**config.mk**
```make
export PLATFORM = ihp-sg13g2
export DESIGN_NAME = sc_stream_decoder_flat
export DESIGN_NICKNAME = d
export VERILOG_FILES = /design/src/rtl/sc_stream_decoder_pkg.sv /design/src/rtl/sc_stream_decoder_if.sv /design/src/rtl/sc_stream_decoder_ones_counter.sv /design/src/rtl/sc_stream_decoder.sv /design/src/flat_wrapper.sv
export SDC_FILE = /design/constraint.sdc
export NUM_CORES = 1
export LEC_CHECK = 0
export BUFFER_PORTS_ARGS = -buffer_cell sg13g2_buf_4
export CORE_AREA = 20 20 125 128
export CTS_CLUSTER_SIZE = 6
export DETAILED_ROUTE_END_ITERATION = 8
export DIE_AREA = 0 0 145 148
export REMOVE_ABC_BUFFERS = 1
export SLEW_MARGIN = 0
export SYNTH_ARGS = -nofsm -noshare
export SYNTH_HDL_FRONTEND = slang
export SYNTH_SLANG_ARGS = --single-unit
```
**constraint.sdc**
```tcl
create_clock -name clk -period 1.15 [get_ports clk]
set_input_delay 0.115 -clock clk [delete_from_list [all_inputs] [get_ports clk]]
set_output_delay 0.115 -clock clk [all_outputs]
set_load 0.05 [all_outputs]
```
**src/rtl/sc_stream_decoder_pkg.sv**
```systemverilog
// Shared types and helpers for the stochastic bitstream decoder.
package sc_pkg;

    typedef enum logic [1:0] {
        ST_IDLE,
        ST_LOAD,
        ST_RUN,
        ST_DONE
    } state_t;

    localparam int DEF_N   = 7;
    localparam int DEF_LEN = 2**DEF_N - 1;

    function automatic int clog2(input int v);
        int r;
        r = 0;
        while ((1 << r) < v) r++;
        return r;
    endfunction

endpackage

```
**src/rtl/sc_stream_decoder_if.sv**
```systemverilog
// Generator control and result handshake bundle of the stream decoder.
interface sc_stream_decoder_if #(
    parameter int N  = 7,
    parameter int CW = N + 1
) ();
    logic          gen_load;
    logic          gen_enable;
    logic [N-1:0]  gen_seed;
    logic          x_in;
    logic [CW-1:0] result;
    logic          result_valid;
    logic          result_ready;

    modport master (
        output gen_load, gen_enable, gen_seed, result, result_valid,
        input  x_in, result_ready
    );

    modport slave (
        input  gen_load, gen_enable, gen_seed, result, result_valid,
        output x_in, result_ready
    );
endinterface

```
**src/rtl/sc_stream_decoder_ones_counter.sv**
```systemverilog
// Window accumulator: counts ones and elapsed cycles, flags the last window cycle.
module sc_ones_counter #(
    parameter int CW  = 8,
    parameter int CYW = 7,
    parameter int LEN = 127
) (
    input  logic          clk,
    input  logic          rst_n,
    input  logic          clr,
    input  logic          en,
    input  logic          x,
    output logic [CW-1:0] count_next,
    output logic          tc
);
    logic [CW-1:0]  ones_cnt;
    logic [CYW-1:0] cyc_cnt;

    // count_next already includes the current sample so the final cycle is not lost
    assign count_next = ones_cnt + CW'(x);
    assign tc         = (cyc_cnt == CYW'(LEN - 1));

    always_ff @(posedge clk or negedge rst_n) begin
        if (!rst_n) begin
            ones_cnt <= '0;
            cyc_cnt  <= '0;
        end else if (clr) begin
            ones_cnt <= '0;
            cyc_cnt  <= '0;
        end else if (en) begin
            ones_cnt <= count_next;
            cyc_cnt  <= cyc_cnt + CYW'(1);
        end
    end
endmodule

```
**src/rtl/sc_stream_decoder.sv**
```systemverilog
// Sequences an LFSR stochastic generator over one window and reports the ones count.
//   state   | meaning
//   ST_IDLE | waiting for start
//   ST_LOAD | generator loads captured seed
//   ST_RUN  | generator enabled, LEN samples accumulated
//   ST_DONE | result presented until result_ready
module sc_stream_decoder
    import sc_pkg::*;
#(
    parameter int N   = DEF_N,
    parameter int LEN = 2**N - 1,
    parameter int CW  = N + 1
) (
    input  logic         clk,
    input  logic         rst_n,
    input  logic         start,
    input  logic [N-1:0] seed_in,
    input  logic         clear,
    output logic         busy,
    sc_stream_decoder_if.master bus
);
    localparam int CYW = clog2(LEN + 1);

    state_t        state;
    logic [N-1:0]  seed_q;
    logic [CW-1:0] result_q;
    logic          valid_q;
    logic          load_q;
    logic          enable_q;
    logic [CW-1:0] count_next;
    logic          tc;

    sc_ones_counter #(
        .CW  (CW),
        .CYW (CYW),
        .LEN (LEN)
    ) u_cnt (
        .clk        (clk),
        .rst_n      (rst_n),
        .clr        (clear || (state == ST_LOAD)),
        .en         (state == ST_RUN),
        .x          (bus.x_in),
        .count_next (count_next),
        .tc         (tc)
    );

    // Outputs are updated together with the state so they always match the next state.
    always_ff @(posedge clk or negedge rst_n) begin
        if (!rst_n) begin
            state    <= ST_IDLE;
            seed_q   <= '0;
            result_q <= '0;
            valid_q  <= 1'b0;
            load_q   <= 1'b0;
            enable_q <= 1'b0;
            busy     <= 1'b0;
        end else if (clear) begin
            state    <= ST_IDLE;
            valid_q  <= 1'b0;
            load_q   <= 1'b0;
            enable_q <= 1'b0;
            busy     <= 1'b0;
        end else begin
            case (state)
                ST_IDLE: begin
                    if (start) begin
                        seed_q <= seed_in;
                        state  <= ST_LOAD;
                        load_q <= 1'b1;
                        busy   <= 1'b1;
                    end
                end
                ST_LOAD: begin
                    state    <= ST_RUN;
                    load_q   <= 1'b0;
                    enable_q <= 1'b1;
                end
                ST_RUN: begin
                    if (tc) begin
                        result_q <= count_next;
                        valid_q  <= 1'b1;
                        enable_q <= 1'b0;
                        state    <= ST_DONE;
                    end
                end
                ST_DONE: begin
                    if (bus.result_ready) begin
                        valid_q <= 1'b0;
                        busy    <= 1'b0;
                        state   <= ST_IDLE;
                    end
                end
                default: begin
                    state    <= ST_IDLE;
                    valid_q  <= 1'b0;
                    load_q   <= 1'b0;
                    enable_q <= 1'b0;
                    busy     <= 1'b0;
                end
            endcase
        end
    end

    assign bus.gen_load     = load_q;
    assign bus.gen_enable   = enable_q;
    assign bus.gen_seed     = seed_q;
    assign bus.result       = result_q;
    assign bus.result_valid = valid_q;
endmodule

```
**src/flat_wrapper.sv**
```systemverilog
// flat-port wrapper written by rule: the top's interface ports become plain ports
module sc_stream_decoder_flat import sc_pkg::*;
#(
    parameter int N   = DEF_N,
    parameter int LEN = 2**N - 1,
    parameter int CW  = N + 1
)
  (clk, rst_n, start, seed_in, clear, busy, bus_gen_load, bus_gen_enable, bus_gen_seed, bus_result, bus_result_valid, bus_x_in, bus_result_ready);
  sc_stream_decoder_if #(.N(N), .CW(CW)) bus_i ();
  input  logic clk;
  input  logic rst_n;
  input  logic start;
  input  logic [N-1:0] seed_in;
  input  logic clear;
  output logic busy;
  output wire logic [$bits(bus_i.gen_load)-1:0] bus_gen_load;
  output wire logic [$bits(bus_i.gen_enable)-1:0] bus_gen_enable;
  output wire logic [$bits(bus_i.gen_seed)-1:0] bus_gen_seed;
  output wire logic [$bits(bus_i.result)-1:0] bus_result;
  output wire logic [$bits(bus_i.result_valid)-1:0] bus_result_valid;
  input wire logic [$bits(bus_i.x_in)-1:0] bus_x_in;
  input wire logic [$bits(bus_i.result_ready)-1:0] bus_result_ready;
  assign bus_gen_load = bus_i.gen_load;
  assign bus_gen_enable = bus_i.gen_enable;
  assign bus_gen_seed = bus_i.gen_seed;
  assign bus_result = bus_i.result;
  assign bus_result_valid = bus_i.result_valid;
  assign bus_i.x_in = bus_x_in;
  assign bus_i.result_ready = bus_result_ready;
  sc_stream_decoder #(.N(N), .LEN(LEN), .CW(CW)) u_core (.clk(clk), .rst_n(rst_n), .start(start), .seed_in(seed_in), .clear(clear), .busy(busy), .bus(bus_i));
endmodule
```
---- Yosys cells after proc, flatten, opt, wreduce, memory -nomap -nowiden ----
Cells that the tools add are included.
cells by class
  muxes and demuxes ....................... 21
  reductions and logical operators ........ 14
  equality and inequality tests ........... 7
  add/sub/neg operators ................... 2
  bitwise gates (word level) .............. 1
operators by type and width
  operator                                                          number
  8-bit 2-to-1 mux                                                  2
  3-bit AND reduction                                               5
  7-bit 2-to-1 mux                                                  2
  3-bit nonzero test                                                4
  8-bit by 1-bit adder with 8-bit output                            1
  1-bit 2-to-1 mux                                                  8
  2-bit 2-to-1 mux                                                  4
  1-bit case mux with 2 select lines                                4
  2-bit case mux with 4 select lines                                1
  7-bit by 1-bit adder with 7-bit output (second input constant)    1
  7-bit == test (second input constant)                             1
  3-bit != test (second input constant)                             2
  2-bit == test (second input constant)                             2
  2-bit AND reduction                                               2
  3-bit by 2-bit != test with 1-bit output (second input constant)  1
  2-bit by 1-bit == test with 1-bit output (second input constant)  1
  2-bit zero test                                                   1
  2-bit nonzero test                                                1
  1-bit logical OR                                                  1
  1-bit inverter                                                    1
storage, ports and cells
  output and inout port bits .............. 19
  input port bits ......................... 13
  register bits ........................... 36

---- Longest topological paths before layout ----
Gate-level depths: netlist of run 1.
  word-level depth ........................ 4
  depth in mapped cells ................... 6
  depth with buffers taken out ............ 4

---- Hierarchy ----
From an unflattened synthesis of run 1, not the netlist that was laid out.
unflattened totals
  cells, all modules ...................... 163
  area, all modules ....................... 3,177.0 µm²
modules (own cells, without submodules)
  module             area each (µm²)  cells an instance  times used  sequential area each (µm²)
  sc_stream_decoder  1,598.5          66                 1           1,028.8
  sc_ones_counter    1,578.5          97                 1           734.8

---- Worst setup path after synthesis of run 1 ----
Ideal clock, no wire load.
  path type ............................... flip-flop to flip-flop
  start point ............................. register u_core.state[0]
  end point ............................... register u_core.result_q[5], in the netlist u_core.bus.result[5]
  buffers on the path ..................... 2
  library setup time ...................... 122 ps
  data arrival time ....................... 929 ps
  cell stages (with the launch flop) ...... 7
  path slack .............................. 99 ps
  cells stage by stage .................... dfrbpq_1 > buf_8 > or2_2 > nor4_2 > buf_8 > nor2_2 > a21oi_2
between the ends
  cells in the longest elaborated chain, start to end .. 2
RTL lines
  element                               RTL line                 source
  from (decl)                           sc_stream_decoder.sv:24  state_t state;
  from (signal assigned)                sc_stream_decoder.sv:50  state <= ST_IDLE;
  from (signal assigned)                sc_stream_decoder.sv:58  state <= ST_IDLE;
  from (signal assigned)                sc_stream_decoder.sv:68  state <= ST_LOAD;
  2-bit == test                         sc_stream_decoder.sv:64  case (state)
  3-bit AND reduction (no source line)  -
  to (signal assigned)                  sc_stream_decoder.sv:80  result_q <= count_next;
  to (decl)                             sc_stream_decoder.sv:26  logic [CW-1:0] result_q;
Every way passes these cells.
A chain may end at the register's enable or synchronous reset.

---- Final worst setup path of run 1 ----
  start point ............................. register u_core.u_cnt.ones_cnt[0]
  end point ............................... register u_core.u_cnt.ones_cnt[6]
between the ends
  cells in the longest elaborated chain, start to end .. 3
RTL lines
  element                                 RTL line                              source
  from (decl)                             sc_stream_decoder_ones_counter.sv:15  logic [CW-1:0] ones_cnt;
  from (signal assigned)                  sc_stream_decoder_ones_counter.sv:30  ones_cnt <= count_next;
  8-bit by 1-bit adder with 8-bit output  sc_stream_decoder_ones_counter.sv:19  assign count_next = ones_cnt + CW'(x);
  8-bit 2-to-1 mux                        sc_stream_decoder_ones_counter.sv:29  end else if (en) begin
  8-bit 2-to-1 mux                        sc_stream_decoder_ones_counter.sv:26  end else if (clr) begin
Every way passes these cells. The select of a mux whose other input is x is not followed.

==> results of run 1 <==
[routing by layer]
layer | vias up | track usage
Metal5 | - | 0
Metal4 | 0 | 0
Metal3 | 6 | 0.06138
Metal2 | 645 | 0.09945
Metal1 | 765 | -
[cell usage after synthesis (all sizes together) (3+ instances only)]
| master | number |
|---|---|
| dfrbpq | 36 |
| a21oi | 20 |
| nor2b | 5 |
| and4 | 3 |
| inv | 5 |
| nor3 | 10 |
| nand3 | 4 |
| mux2 | 7 |
| a21o | 8 |
| xnor2 | 5 |
| xor2 | 5 |
| nor2 | 16 |
| nand4 | 4 |
| nand2 | 14 |
| buf | 5 |
| o21ai | 14 |
| nand3b | 3 |
[timing repair]
item / CTS / global route
resized for setup: 0 / 2
setup endpoints to repair: 0 / 3
setup buffers: 0 / 0
[final timing paths]
| path | end | slack [ps] | depth (start not counted) |
|---|---|---|---|
| hold reg to reg | u_core.u_cnt.ones_cnt[7] | 300 | 2 |
| max in group asynchronous | u_core.u_cnt.cyc_cnt[5] | 690 | 3 |
| setup / recovery | u_core.u_cnt.ones_cnt[6] | 70 | 4 |
| hold / removal | u_core.bus.gen_enable | 40 | 2 |
| setup reg to reg | u_core.u_cnt.ones_cnt[6] | 70 | 4 |
| min in group asynchronous | u_core.busy | 110 | 1 |
[registers in the layout, indices dropped and copies added (netlist names)]
signal                   flops
u_core.u_cnt.ones_cnt        8
u_core.bus.gen_load          1
u_core.bus.result_valid      1
u_core.bus.gen_enable        1
u_core.state                 2
u_core.bus.result            8
u_core.bus.gen_seed          7
u_core.busy                  1
u_core.u_cnt.cyc_cnt         7
[area by class of cell]
cell class | count | area, µm²
timing repair buffer | 55 | 662.3
fill | 686 | 6746
inverter | 5 | 27.22
clock buffer | 9 | 130.6
clock inverter | 4 | 21.77
multi-input combinational | 127 | 1328
sequential | 36 | 1764
[power by group through the flow]
stage               combinational [µW]  sequential (µW)  clock, µW
floorplan                         99.7             1990          0
CTS                                426             1850        611
detailed placement                 423             1860          0
global route                       446             1850        661
global placement                   419             1860          0
finish                             417             1840        589
[through the flow]
step | hold WS [ps] | std cells | total power [µW] | TNS (ps) | worst slack, ps
2_1_floorplan | 167.7 | 168 | 2087 | -51.85 | -8.642
3_3_place_gp | 268.6 | 223 | 2283 | 0 | 93.27
3_5_place_dp | 273.3 | 223 | 2287 | 0 | 85.15
4_1_cts | 34.69 | 236 | 2882 | 0 | 62.23
5_1_grt | 22.65 | 236 | 2958 | 0 | 3.739
6_report | 40.63 | 236 | 2851 | 0 | 69.71
[cell families (layout without fill, tap and decap cells)]
logic type | Yosys count | in the layout | synth area share
buffers and inverters | 10 | 73 | 0.03018
DFF | 36 | 36 | 0.5535
muxes | 7 | 7 | 0.03986
AOI/OAI and AO/OA | 43 | 43 | 0.1367
xor gates and xnor gates | 10 | 10 | 0.04556
and+or+nand+nor | 67 | 67 | 0.1942
==> impl_metrics.py, run 1 <==
metrics = {
    "outcome": {
        "status": "complete, no violations",
    },
    "power_and_ir_drop": {
        "p_sw_uw": 573.4,
        "power.internal_uw": 2277,
        "power_frac_comb": 0.146,
        "p_per_area_mw_per_mm2": 724.7,
        "netSwitchingFraction": 0.2012,
        "p_leak_uw": 0.4410,
        "peakVddDrop_v": 0.006378,
        "seq_power_share": 0.647,
        "clkPwrFrac": 0.207,
    },
    "critical_path": {
        "cp_max_fo": 7,
        "cp_top_family": "simple AND/OR/NAND/NOR gates",
        "start_kind": "register",
        "startpoint": "u_core.u_cnt.ones_cnt[0]",
        "cpPeakStageDelay_ps": 260,
        "path_buf_inv": 0,
        "worstPathRequired_ps": 1260,
        "cp-end-kind": "register",
        "path_cells": "and4_2 -> nand3_1 -> nor4_1 -> a21o_1",
        "cp_data_arrival_time_ps": 1190,
        "r2r-start": "u_core.u_cnt.ones_cnt[0]",
        "crit_slowest_cell": "dfrbpq_1",
        "critPathKind": "register to register",
    },
    "yosys": {
        "avgSynthCellArea_um2": 18.42,
        "ys_warn_count": 1,
        "ys.flop_type": "dfrbpq_1",
        "yosysTopAreaCell": "dfrbpq_1",
        "yosys.cell_types.count": 28,
        "netlist_top_cells_area": "dfrbpq_1, a21oi_1, mux2_1",
        "ys_ff_latch": 36,
        "yosysSeqAreaShare": 0.5535,
        "synth_top_cell_area_share": 0.5535,
        "synth_cells": 173,
        "synth_area_mm2": 0.003186,
    },
    "detailed_routing": {
        "metal3_length_um": 2529,
        "initialDrtViolationCount": 27,
        "metal2_length_um": 3186,
        "dr_wl_metal4_um": 51,
        "finalWirelength_um": 5767,
        "viasPerCell": 6.000,
        "drtAntennaViolNets": 0,
        "num_vias": 1416,
        "drt-pass1-iter-count": 4,
        "drc": 0,
        "top_layer_used": "Metal4",
        "wire_per_inst_um": 24.44,
    },
    "final_layout": {
        "final_layout_size_suffix_gt1_frac": 0.2246,
        "area_growth_pct": 23.46,
        "finalNetCount": 247,
        "final_cell_mix": "buf_4, dfrbpq_1, buf_1",
        "final_core_util": 0.3683,
        "antennaDiodeCount": 0,
        "final_cell_area_mm2": 0.003934,
        "final_common_cell": "buf_4",
    },
    "placement": {
        "place_congestion": 0.4910,
        "dp_hpwl_um": 4319,
        "placed_area_mm2": 0.003778,
        "portBuffers": 31,
    },
    "sta": {
        "finalMaxSlewViolations": 0,
        "finalCriticalPeriod_ps": 1080,
        "max_freq_ghz": 0.9257,
        "fanout_violations": 0,
        "setup_viol_count_final": 0,
        "max_slew_margin": 0.9115,
        "final_hold_viol_count": 0,
        "worst_pin_slew_ps": 221.9,
        "rsz0062_at_grt": "false",
        "finClkSkew_ps": 3.066,
        "period_share": 0.9394,
    },
    "floorplan": {
        "num_io_pins": 32,
        "initial_utilization": 0.2983,
        "die_h_um": 148,
        "num_tap_cells": 0,
        "row_count": 27,
        "core-area_mm2": 0.01068,
        "die_w_um": 145,
        "dieArea_mm2": 0.02146,
    },
    "clocking": {
        "hold_buffers": 0,
        "cts_buffer_depth": 2,
        "cts_root_buf": "buf_4",
        "clkLatencyLatePin_ps": 220,
        "cts_sinks": 36,
        "cts_tree": "done",
        "path_clk_slew_ps": 40,
        "cts_buffers": 9,
        "htreeDepth": 3,
    },
    "run": {
        "cap_viol_max_count": 0,
    },
    "grt": {
        "grt_max_degree": 9,
        "grt_usage": 0.03897,
        "grt_first_pass_wirelength_um": 9324,
        "grt_pass1_vias": 1512,
        "antenna_found_initial": 0,
        "overflow": 0,
    },
    "worst_hold_path": {
        "min-delay-start": "clear",
        "min_path_type": "input pin to register",
    },
}
No activity file was read; power rests on OpenSTA's default activity.
==> run 2, diff against run 1 <==
- CORE_AREA: 20 20 125 128 -> 20 20 98 101
- DIE_AREA: 0 0 145 148 -> 0 0 118 121
- PLACE_DENSITY: not set -> 0.78
- RECOVER_POWER: not set -> 100
==> run 2 against run 1 <==
Compared with the run above: hold slack lost 6.0 ps; via count grew 6.5%; first-iteration DRC count grew 140%; critical path depth grew 2; highest routed layer unchanged.
==> impl_metrics.py, run 2 (synthesized netlist as in run 1, its figures left out) <==
metrics = {
    "worst_hold_path": {
        "min-delay-start": "clear",
        "min_path_type": "input pin to register",
        "holdPathStages": 2,
        "holdPathEnd": "u_core.u_cnt.cyc_cnt[3]",
    },
    "detailed_routing": {
        "drt-pass1-iter-count": 4,
        "num_vias": 1508,
        "drtAntennaViolNets": 0,
        "initialDrtViolationCount": 65,
        "wire_per_inst_um": 24.97,
        "finalWirelength_um": 6043,
        "viasPerCell": 6.231,
        "drc": 0,
    },
    "floorplan": {
        "die_h_um": 121,
        "die_w_um": 118,
        "core-area_mm2": 0.005879,
        "num_io_pins": 32,
        "initial_utilization": 0.5420,
        "num_tap_cells": 0,
        "dieArea_mm2": 0.01428,
        "row_count": 20,
    },
    "sta": {
        "period_share": 0.9360,
        "finalCriticalPeriod_ps": 1076,
        "worst_pin_slew_ps": 238.0,
        "setup_tns_ps": 0,
        "setup_viol_count_final": 0,
        "max_freq_ghz": 0.9290,
        "final_hold_viol_count": 0,
        "max_slew_margin": 0.9051,
        "finalMaxSlewViolations": 0,
        "fanout_violations": 0,
        "rsz0062_at_grt": "false",
        "finClkSkew_ps": 2.598,
    },
    "power_and_ir_drop": {
        "peakVddDrop_v": 0.005732,
        "p_sw_uw": 577.8,
        "power_frac_comb": 0.134,
        "power_uw": 2800,
        "netSwitchingFraction": 0.2063,
        "p_per_area_mw_per_mm2": 736.7,
        "clkPwrFrac": 0.210,
        "seq_power_share": 0.656,
        "power.internal_uw": 2222,
        "p_leak_uw": 0.1504,
    },
    "run": {
        "cap_viol_max_count": 0,
    },
    "grt": {
        "grt_pass1_vias": 1503,
        "overflow": 0,
        "grt_usage": 0.06306,
        "grt_max_degree": 9,
        "antenna_found_initial": 0,
        "grt_first_pass_wirelength_um": 9626,
    },
    "final_layout": {
        "final_cell_area_mm2": 0.003801,
        "final_common_cell": "buf_1",
        "finalNetCount": 253,
        "stdcell_count": 242,
        "antennaDiodeCount": 0,
        "fillers": 297,
        "final_cell_mix": "buf_1, dfrbpq_1, buf_4",
        "area_growth_pct": 19.31,
        "final_core_util": 0.6466,
        "final_layout_size_suffix_gt1_frac": 0.1240,
    },
    "critical_path": {
        "crit_path_frequent_cell": "buf_1",
        "crit_slowest_cell": "mux2_1",
        "cpPeakStageDelay_ps": 220,
        "rrSetupSlack_ps": 70,
        "path_buf_inv": 3,
        "cp_max_fo": 7,
        "cp-end-kind": "register",
        "r2r-start": "u_core.state[0]",
        "path_cells": "buf_1 -> nor2_1 -> buf_1 -> nand2_1 -> buf_1 -> mux2_1",
        "critPathKind": "register to register",
        "worstPathRequired_ps": 1260,
        "start_kind": "register",
        "cp_data_arrival_time_ps": 1190,
        "cp_top_family": "buffers and inverters",
        "ff2ff_path_depth": 6,
        "reg2reg_to": "u_core.bus.gen_seed[2]",
    },
    "clocking": {
        "hold_buffers": 0,
        "cts_sinks": 36,
        "clkLatencyLatePin_ps": 230,
        "cts_root_buf": "buf_4",
        "cts_buffer_depth": 2,
        "cts_tree": "done",
        "htreeDepth": 3,
        "path_clk_slew_ps": 40,
        "cts_buffers": 9,
    },
    "placement": {
        "place_congestion": 0.4762,
        "dp_hpwl_um": 4687,
        "placed_area_mm2": 0.003798,
        "dp.cells": 227,
        "portBuffers": 31,
    },
    "outcome": {
        "status": "complete, no violations",
    },
}
## run 2: changes by cell type in the layout (fill, tap and decap cells not counted), sizes merged
cell and delta:
buf +6
## run 2: how the worst max path moves through the flow
stage | to | depth (start not counted) | from | slack (ps)
after global placement | u_core.u_cnt.ones_cnt[2] | 6 | u_core.state[1] | 130
after CTS | u_core.u_cnt.ones_cnt[2] | 6 | u_core.state[0] | 80
final | u_core.bus.gen_seed[2] | 6 | u_core.state[0] | 70
after floorplan | u_core.bus.result[0] | 4 | u_core.state[0] | -9
after detailed placement | u_core.u_cnt.ones_cnt[2] | 6 | u_core.state[0] | 90
after global routing | u_core.u_cnt.ones_cnt[6] | 6 | u_core.state[0] | 1
## run 2: timing repair
item,in CTS,in global routing
hold endpoints to repair,0,0
gates resized for setup,0,2
setup buffers,0,2
setup endpoints to repair,0,7
## run 2: layout make-up
type | instances | area (µm²) | area share
Clock buffer | 9 | 130.6 | 0.03437
Multi-Input combinational cell | 127 | 1325 | 0.3484
Sequential cell | 36 | 1764 | 0.4640
Inverter | 5 | 27.22 | 0.007160
Clock inverter | 4 | 21.77 | 0.005728
Timing Repair Buffer | 61 | 533.4 | 0.1403
## run 2: per-stage QoR
stage / hold WS (ps) / setup slack (ps)
2_1_floorplan: 167.7 / -8.642
3_3_place_gp: 263.7 / 130.7
3_5_place_dp: 266.8 / 92.20
4_1_cts: 28.66 / 81.43
5_1_grt: 17.09 / 0.9842
6_report: 34.66 / 73.60
## run 2: power groups by stage
stage	clock network, µW	logic, µW	registers, µW
final	587	376	1840
after global routing	648	404	1840
after CTS	600	431	1840
after detailed placement	0	429	1860
after global placement	0	420	1860
after floorplan	0	99.7	1990
## run 2: worst register-to-register path: stages, from the launching register on
cell      delay (ps)
dfrbpq_1         200
buf_1            140
nor2_1            80
buf_1             90
nand2_1           40
buf_1            200
mux2_1           220
## run 2: per-layer routing
layer / GRT usage / wire length, µm / vias to the layer above
Metal3: 0.08656 / 2443 / 47
Metal2: 0.1793 / 3395 / 684
Metal5: 0 / 0 / -
Metal1: - / - / 777
Metal4: 0 / 204 / 0
==> run 3, diff against run 2 <==
- CORE_AREA: 20 20 98 101 -> 20 20 117 120
- DIE_AREA: 0 0 118 121 -> 0 0 137 140
- PLACE_DENSITY: 0.78 -> not set
==> run 3 against run 2 <==
Compared with the run above: highest routed layer unchanged; sequential power hardly changed; die area up 34%; critical path depth shrank 2; critical path type unchanged; hold slack improved by 18 ps; final area is 0.67% lower; count of clock-buffer cells in the layout stayed put; worst setup slack got worse by 7.8 ps; sequential share of layout area up 0.31 points; routed wire length down 2.6%; register-to-register slack about the same.
==> impl_metrics.py, run 3 (synthesized netlist as in run 1, its figures left out) <==
metrics = {
    "critical_path": {
        "cp-end-kind": "register",
        "cp_max_fo": 7,
        "reg2reg_to": "u_core.u_cnt.ones_cnt[6]",
        "worstPathRequired_ps": 1260,
        "start_kind": "register",
        "cpPeakStageDelay_ps": 270,
        "cp_data_arrival_time_ps": 1190,
        "ff2ff_path_depth": 4,
        "rrSetupSlack_ps": 70,
        "r2r-start": "u_core.u_cnt.ones_cnt[0]",
        "path_cells": "and4_1 -> nand3_1 -> nor4_1 -> a21o_1",
        "crit_slowest_cell": "and4_1",
        "critPathKind": "register to register",
    },
    "sta": {
        "finClkSkew_ps": 1.709,
        "whs_ps": 52.20,
        "worst_pin_slew_ps": 234.2,
        "rsz0062_at_grt": "false",
        "final_hold_viol_count": 0,
        "period_share": 0.9428,
        "max_freq_ghz": 0.9224,
        "finalCriticalPeriod_ps": 1084,
        "max_slew_margin": 0.9066,
        "fanout_violations": 0,
        "setup_viol_count_final": 0,
        "finalMaxSlewViolations": 0,
    },
    "placement": {
        "dp_hpwl_um": 4329,
        "place_congestion": 0.4850,
        "portBuffers": 31,
    },
    "grt": {
        "grt_usage": 0.04327,
        "antenna_found_initial": 0,
        "grt_max_degree": 9,
        "grt_pass1_vias": 1435,
        "grt_first_pass_wirelength_um": 9115,
        "overflow": 0,
    },
    "floorplan": {
        "dieArea_mm2": 0.01918,
        "die_h_um": 140,
        "num_io_pins": 32,
        "core-area_mm2": 0.009117,
        "initial_utilization": 0.3495,
        "num_tap_cells": 0,
        "die_w_um": 137,
        "row_count": 25,
    },
    "final_layout": {
        "fillers": 585,
        "final_common_cell": "buf_1",
        "finalNetCount": 250,
        "final_cell_mix": "buf_1, dfrbpq_1, buf_4",
        "area_growth_pct": 18.51,
        "register_area_mm2": 0.001764,
        "antennaDiodeCount": 0,
        "multi_input_area_mm2": 0.001326,
        "final_core_util": 0.4141,
        "final_layout_size_suffix_gt1_frac": 0.1255,
    },
    "worst_hold_path": {
        "min_path_type": "input pin to register",
        "holdPathEnd": "u_core.u_cnt.cyc_cnt[3]",
        "min-delay-start": "clear",
        "holdPathStages": 2,
    },
    "clocking": {
        "cts_sinks": 36,
        "post_cts_resize_count": 0,
        "htreeDepth": 3,
        "clkLatencyLatePin_ps": 220,
        "cts_root_buf": "buf_4",
        "path_clk_slew_ps": 40,
        "cts_tree": "done",
        "cts_buffer_depth": 2,
        "cts_buffers": 9,
    },
    "outcome": {
        "status": "complete, no violations",
    },
    "power_and_ir_drop": {
        "p_per_area_mw_per_mm2": 740.0,
        "peakVddDrop_v": 0.004164,
        "p_leak_uw": 0.3462,
    },
    "detailed_routing": {
        "initialDrtViolationCount": 70,
        "wire_per_inst_um": 24.63,
        "drc": 0,
        "num_vias": 1408,
        "drtAntennaViolNets": 0,
        "drt-pass1-iter-count": 4,
        "finalWirelength_um": 5887,
        "viasPerCell": 5.891,
    },
    "run": {
        "cap_viol_max_count": 0,
    },
}
run 3: cell types whose count changed in the layout (fill, tap and decap cells not counted):
cell,delta
nor2b_1,+1
a21oi_1,-1
a21oi_2,+1
buf_1,-3
buf_2,+1
buf_4,-1
nor2b_2,-1
run 3: through the flow:
step           std cells  setup slack (ps)  area (µm²)  total power [µW]  setup TNS, ps
2_1_floorplan        168            -8.642        3117              2087         -51.85
3_3_place_gp         225             109.6        3790              2284              0
3_5_place_dp         225             91.44        3790              2289              0
4_1_cts              238             74.00        3943              2887              0
5_1_grt              239             2.336        3776              2894              0
6_report             239             65.83        3776              2794              0
run 3: worst max-delay path: cells and delay by family, from the launching register on:
family | cells | cell delay, ps
flip-flops | 1 | 250
AND/OR/NAND/NOR | 3 | 610
AO/OA/AOI/OAI | 1 | 100
run 3: where the power goes:
part | total [µW] | switching (µW) | internal (µW)
combinational | 361 | 242 | 119
sequential | 1840 | 34.8 | 1800
clock | 595 | 298 | 297
run 3: final cells by class:
cell class,instances,share of cell area
clock buffer,9,0.03460
sequential,36,0.4671
timing repair buffer,58,0.1341
multi-input combinational,127,0.3513
inverter,5,0.007208
clock inverter,4,0.005766
run 3: what timing repair did:
item / in CTS / in global routing
setup endpoints to repair: 0 / 1
hold buffers: 0 / 0
setup buffers: 0 / 1
run 3: layer usage:
| metal | GRT usage | routed length [µm] | part of all wire | vias to the layer above |
|---|---|---|---|---|
| Metal1 | - | - | - | 767 |
| Metal2 | 0.1118 | 3291 | 0.56 | 628 |
| Metal3 | 0.06729 | 2527 | 0.43 | 13 |
| Metal4 | 0 | 68 | 0.012 | 0 |
| Metal5 | 0 | 0 | 0 | - |
run 3: worst max-delay path by stage:
stage,slack [ps],from,to
finish,70,u_core.u_cnt.ones_cnt[0],u_core.u_cnt.ones_cnt[6]
global route,2,u_core.u_cnt.cyc_cnt[0],u_core.bus.result[4]
CTS,70,u_core.u_cnt.ones_cnt[0],u_core.bus.result[5]
detailed placement,90,u_core.u_cnt.ones_cnt[0],u_core.bus.result[5]
global placement,110,u_core.u_cnt.ones_cnt[0],u_core.u_cnt.ones_cnt[6]
floorplan,-9,u_core.state[0],u_core.bus.result[0]
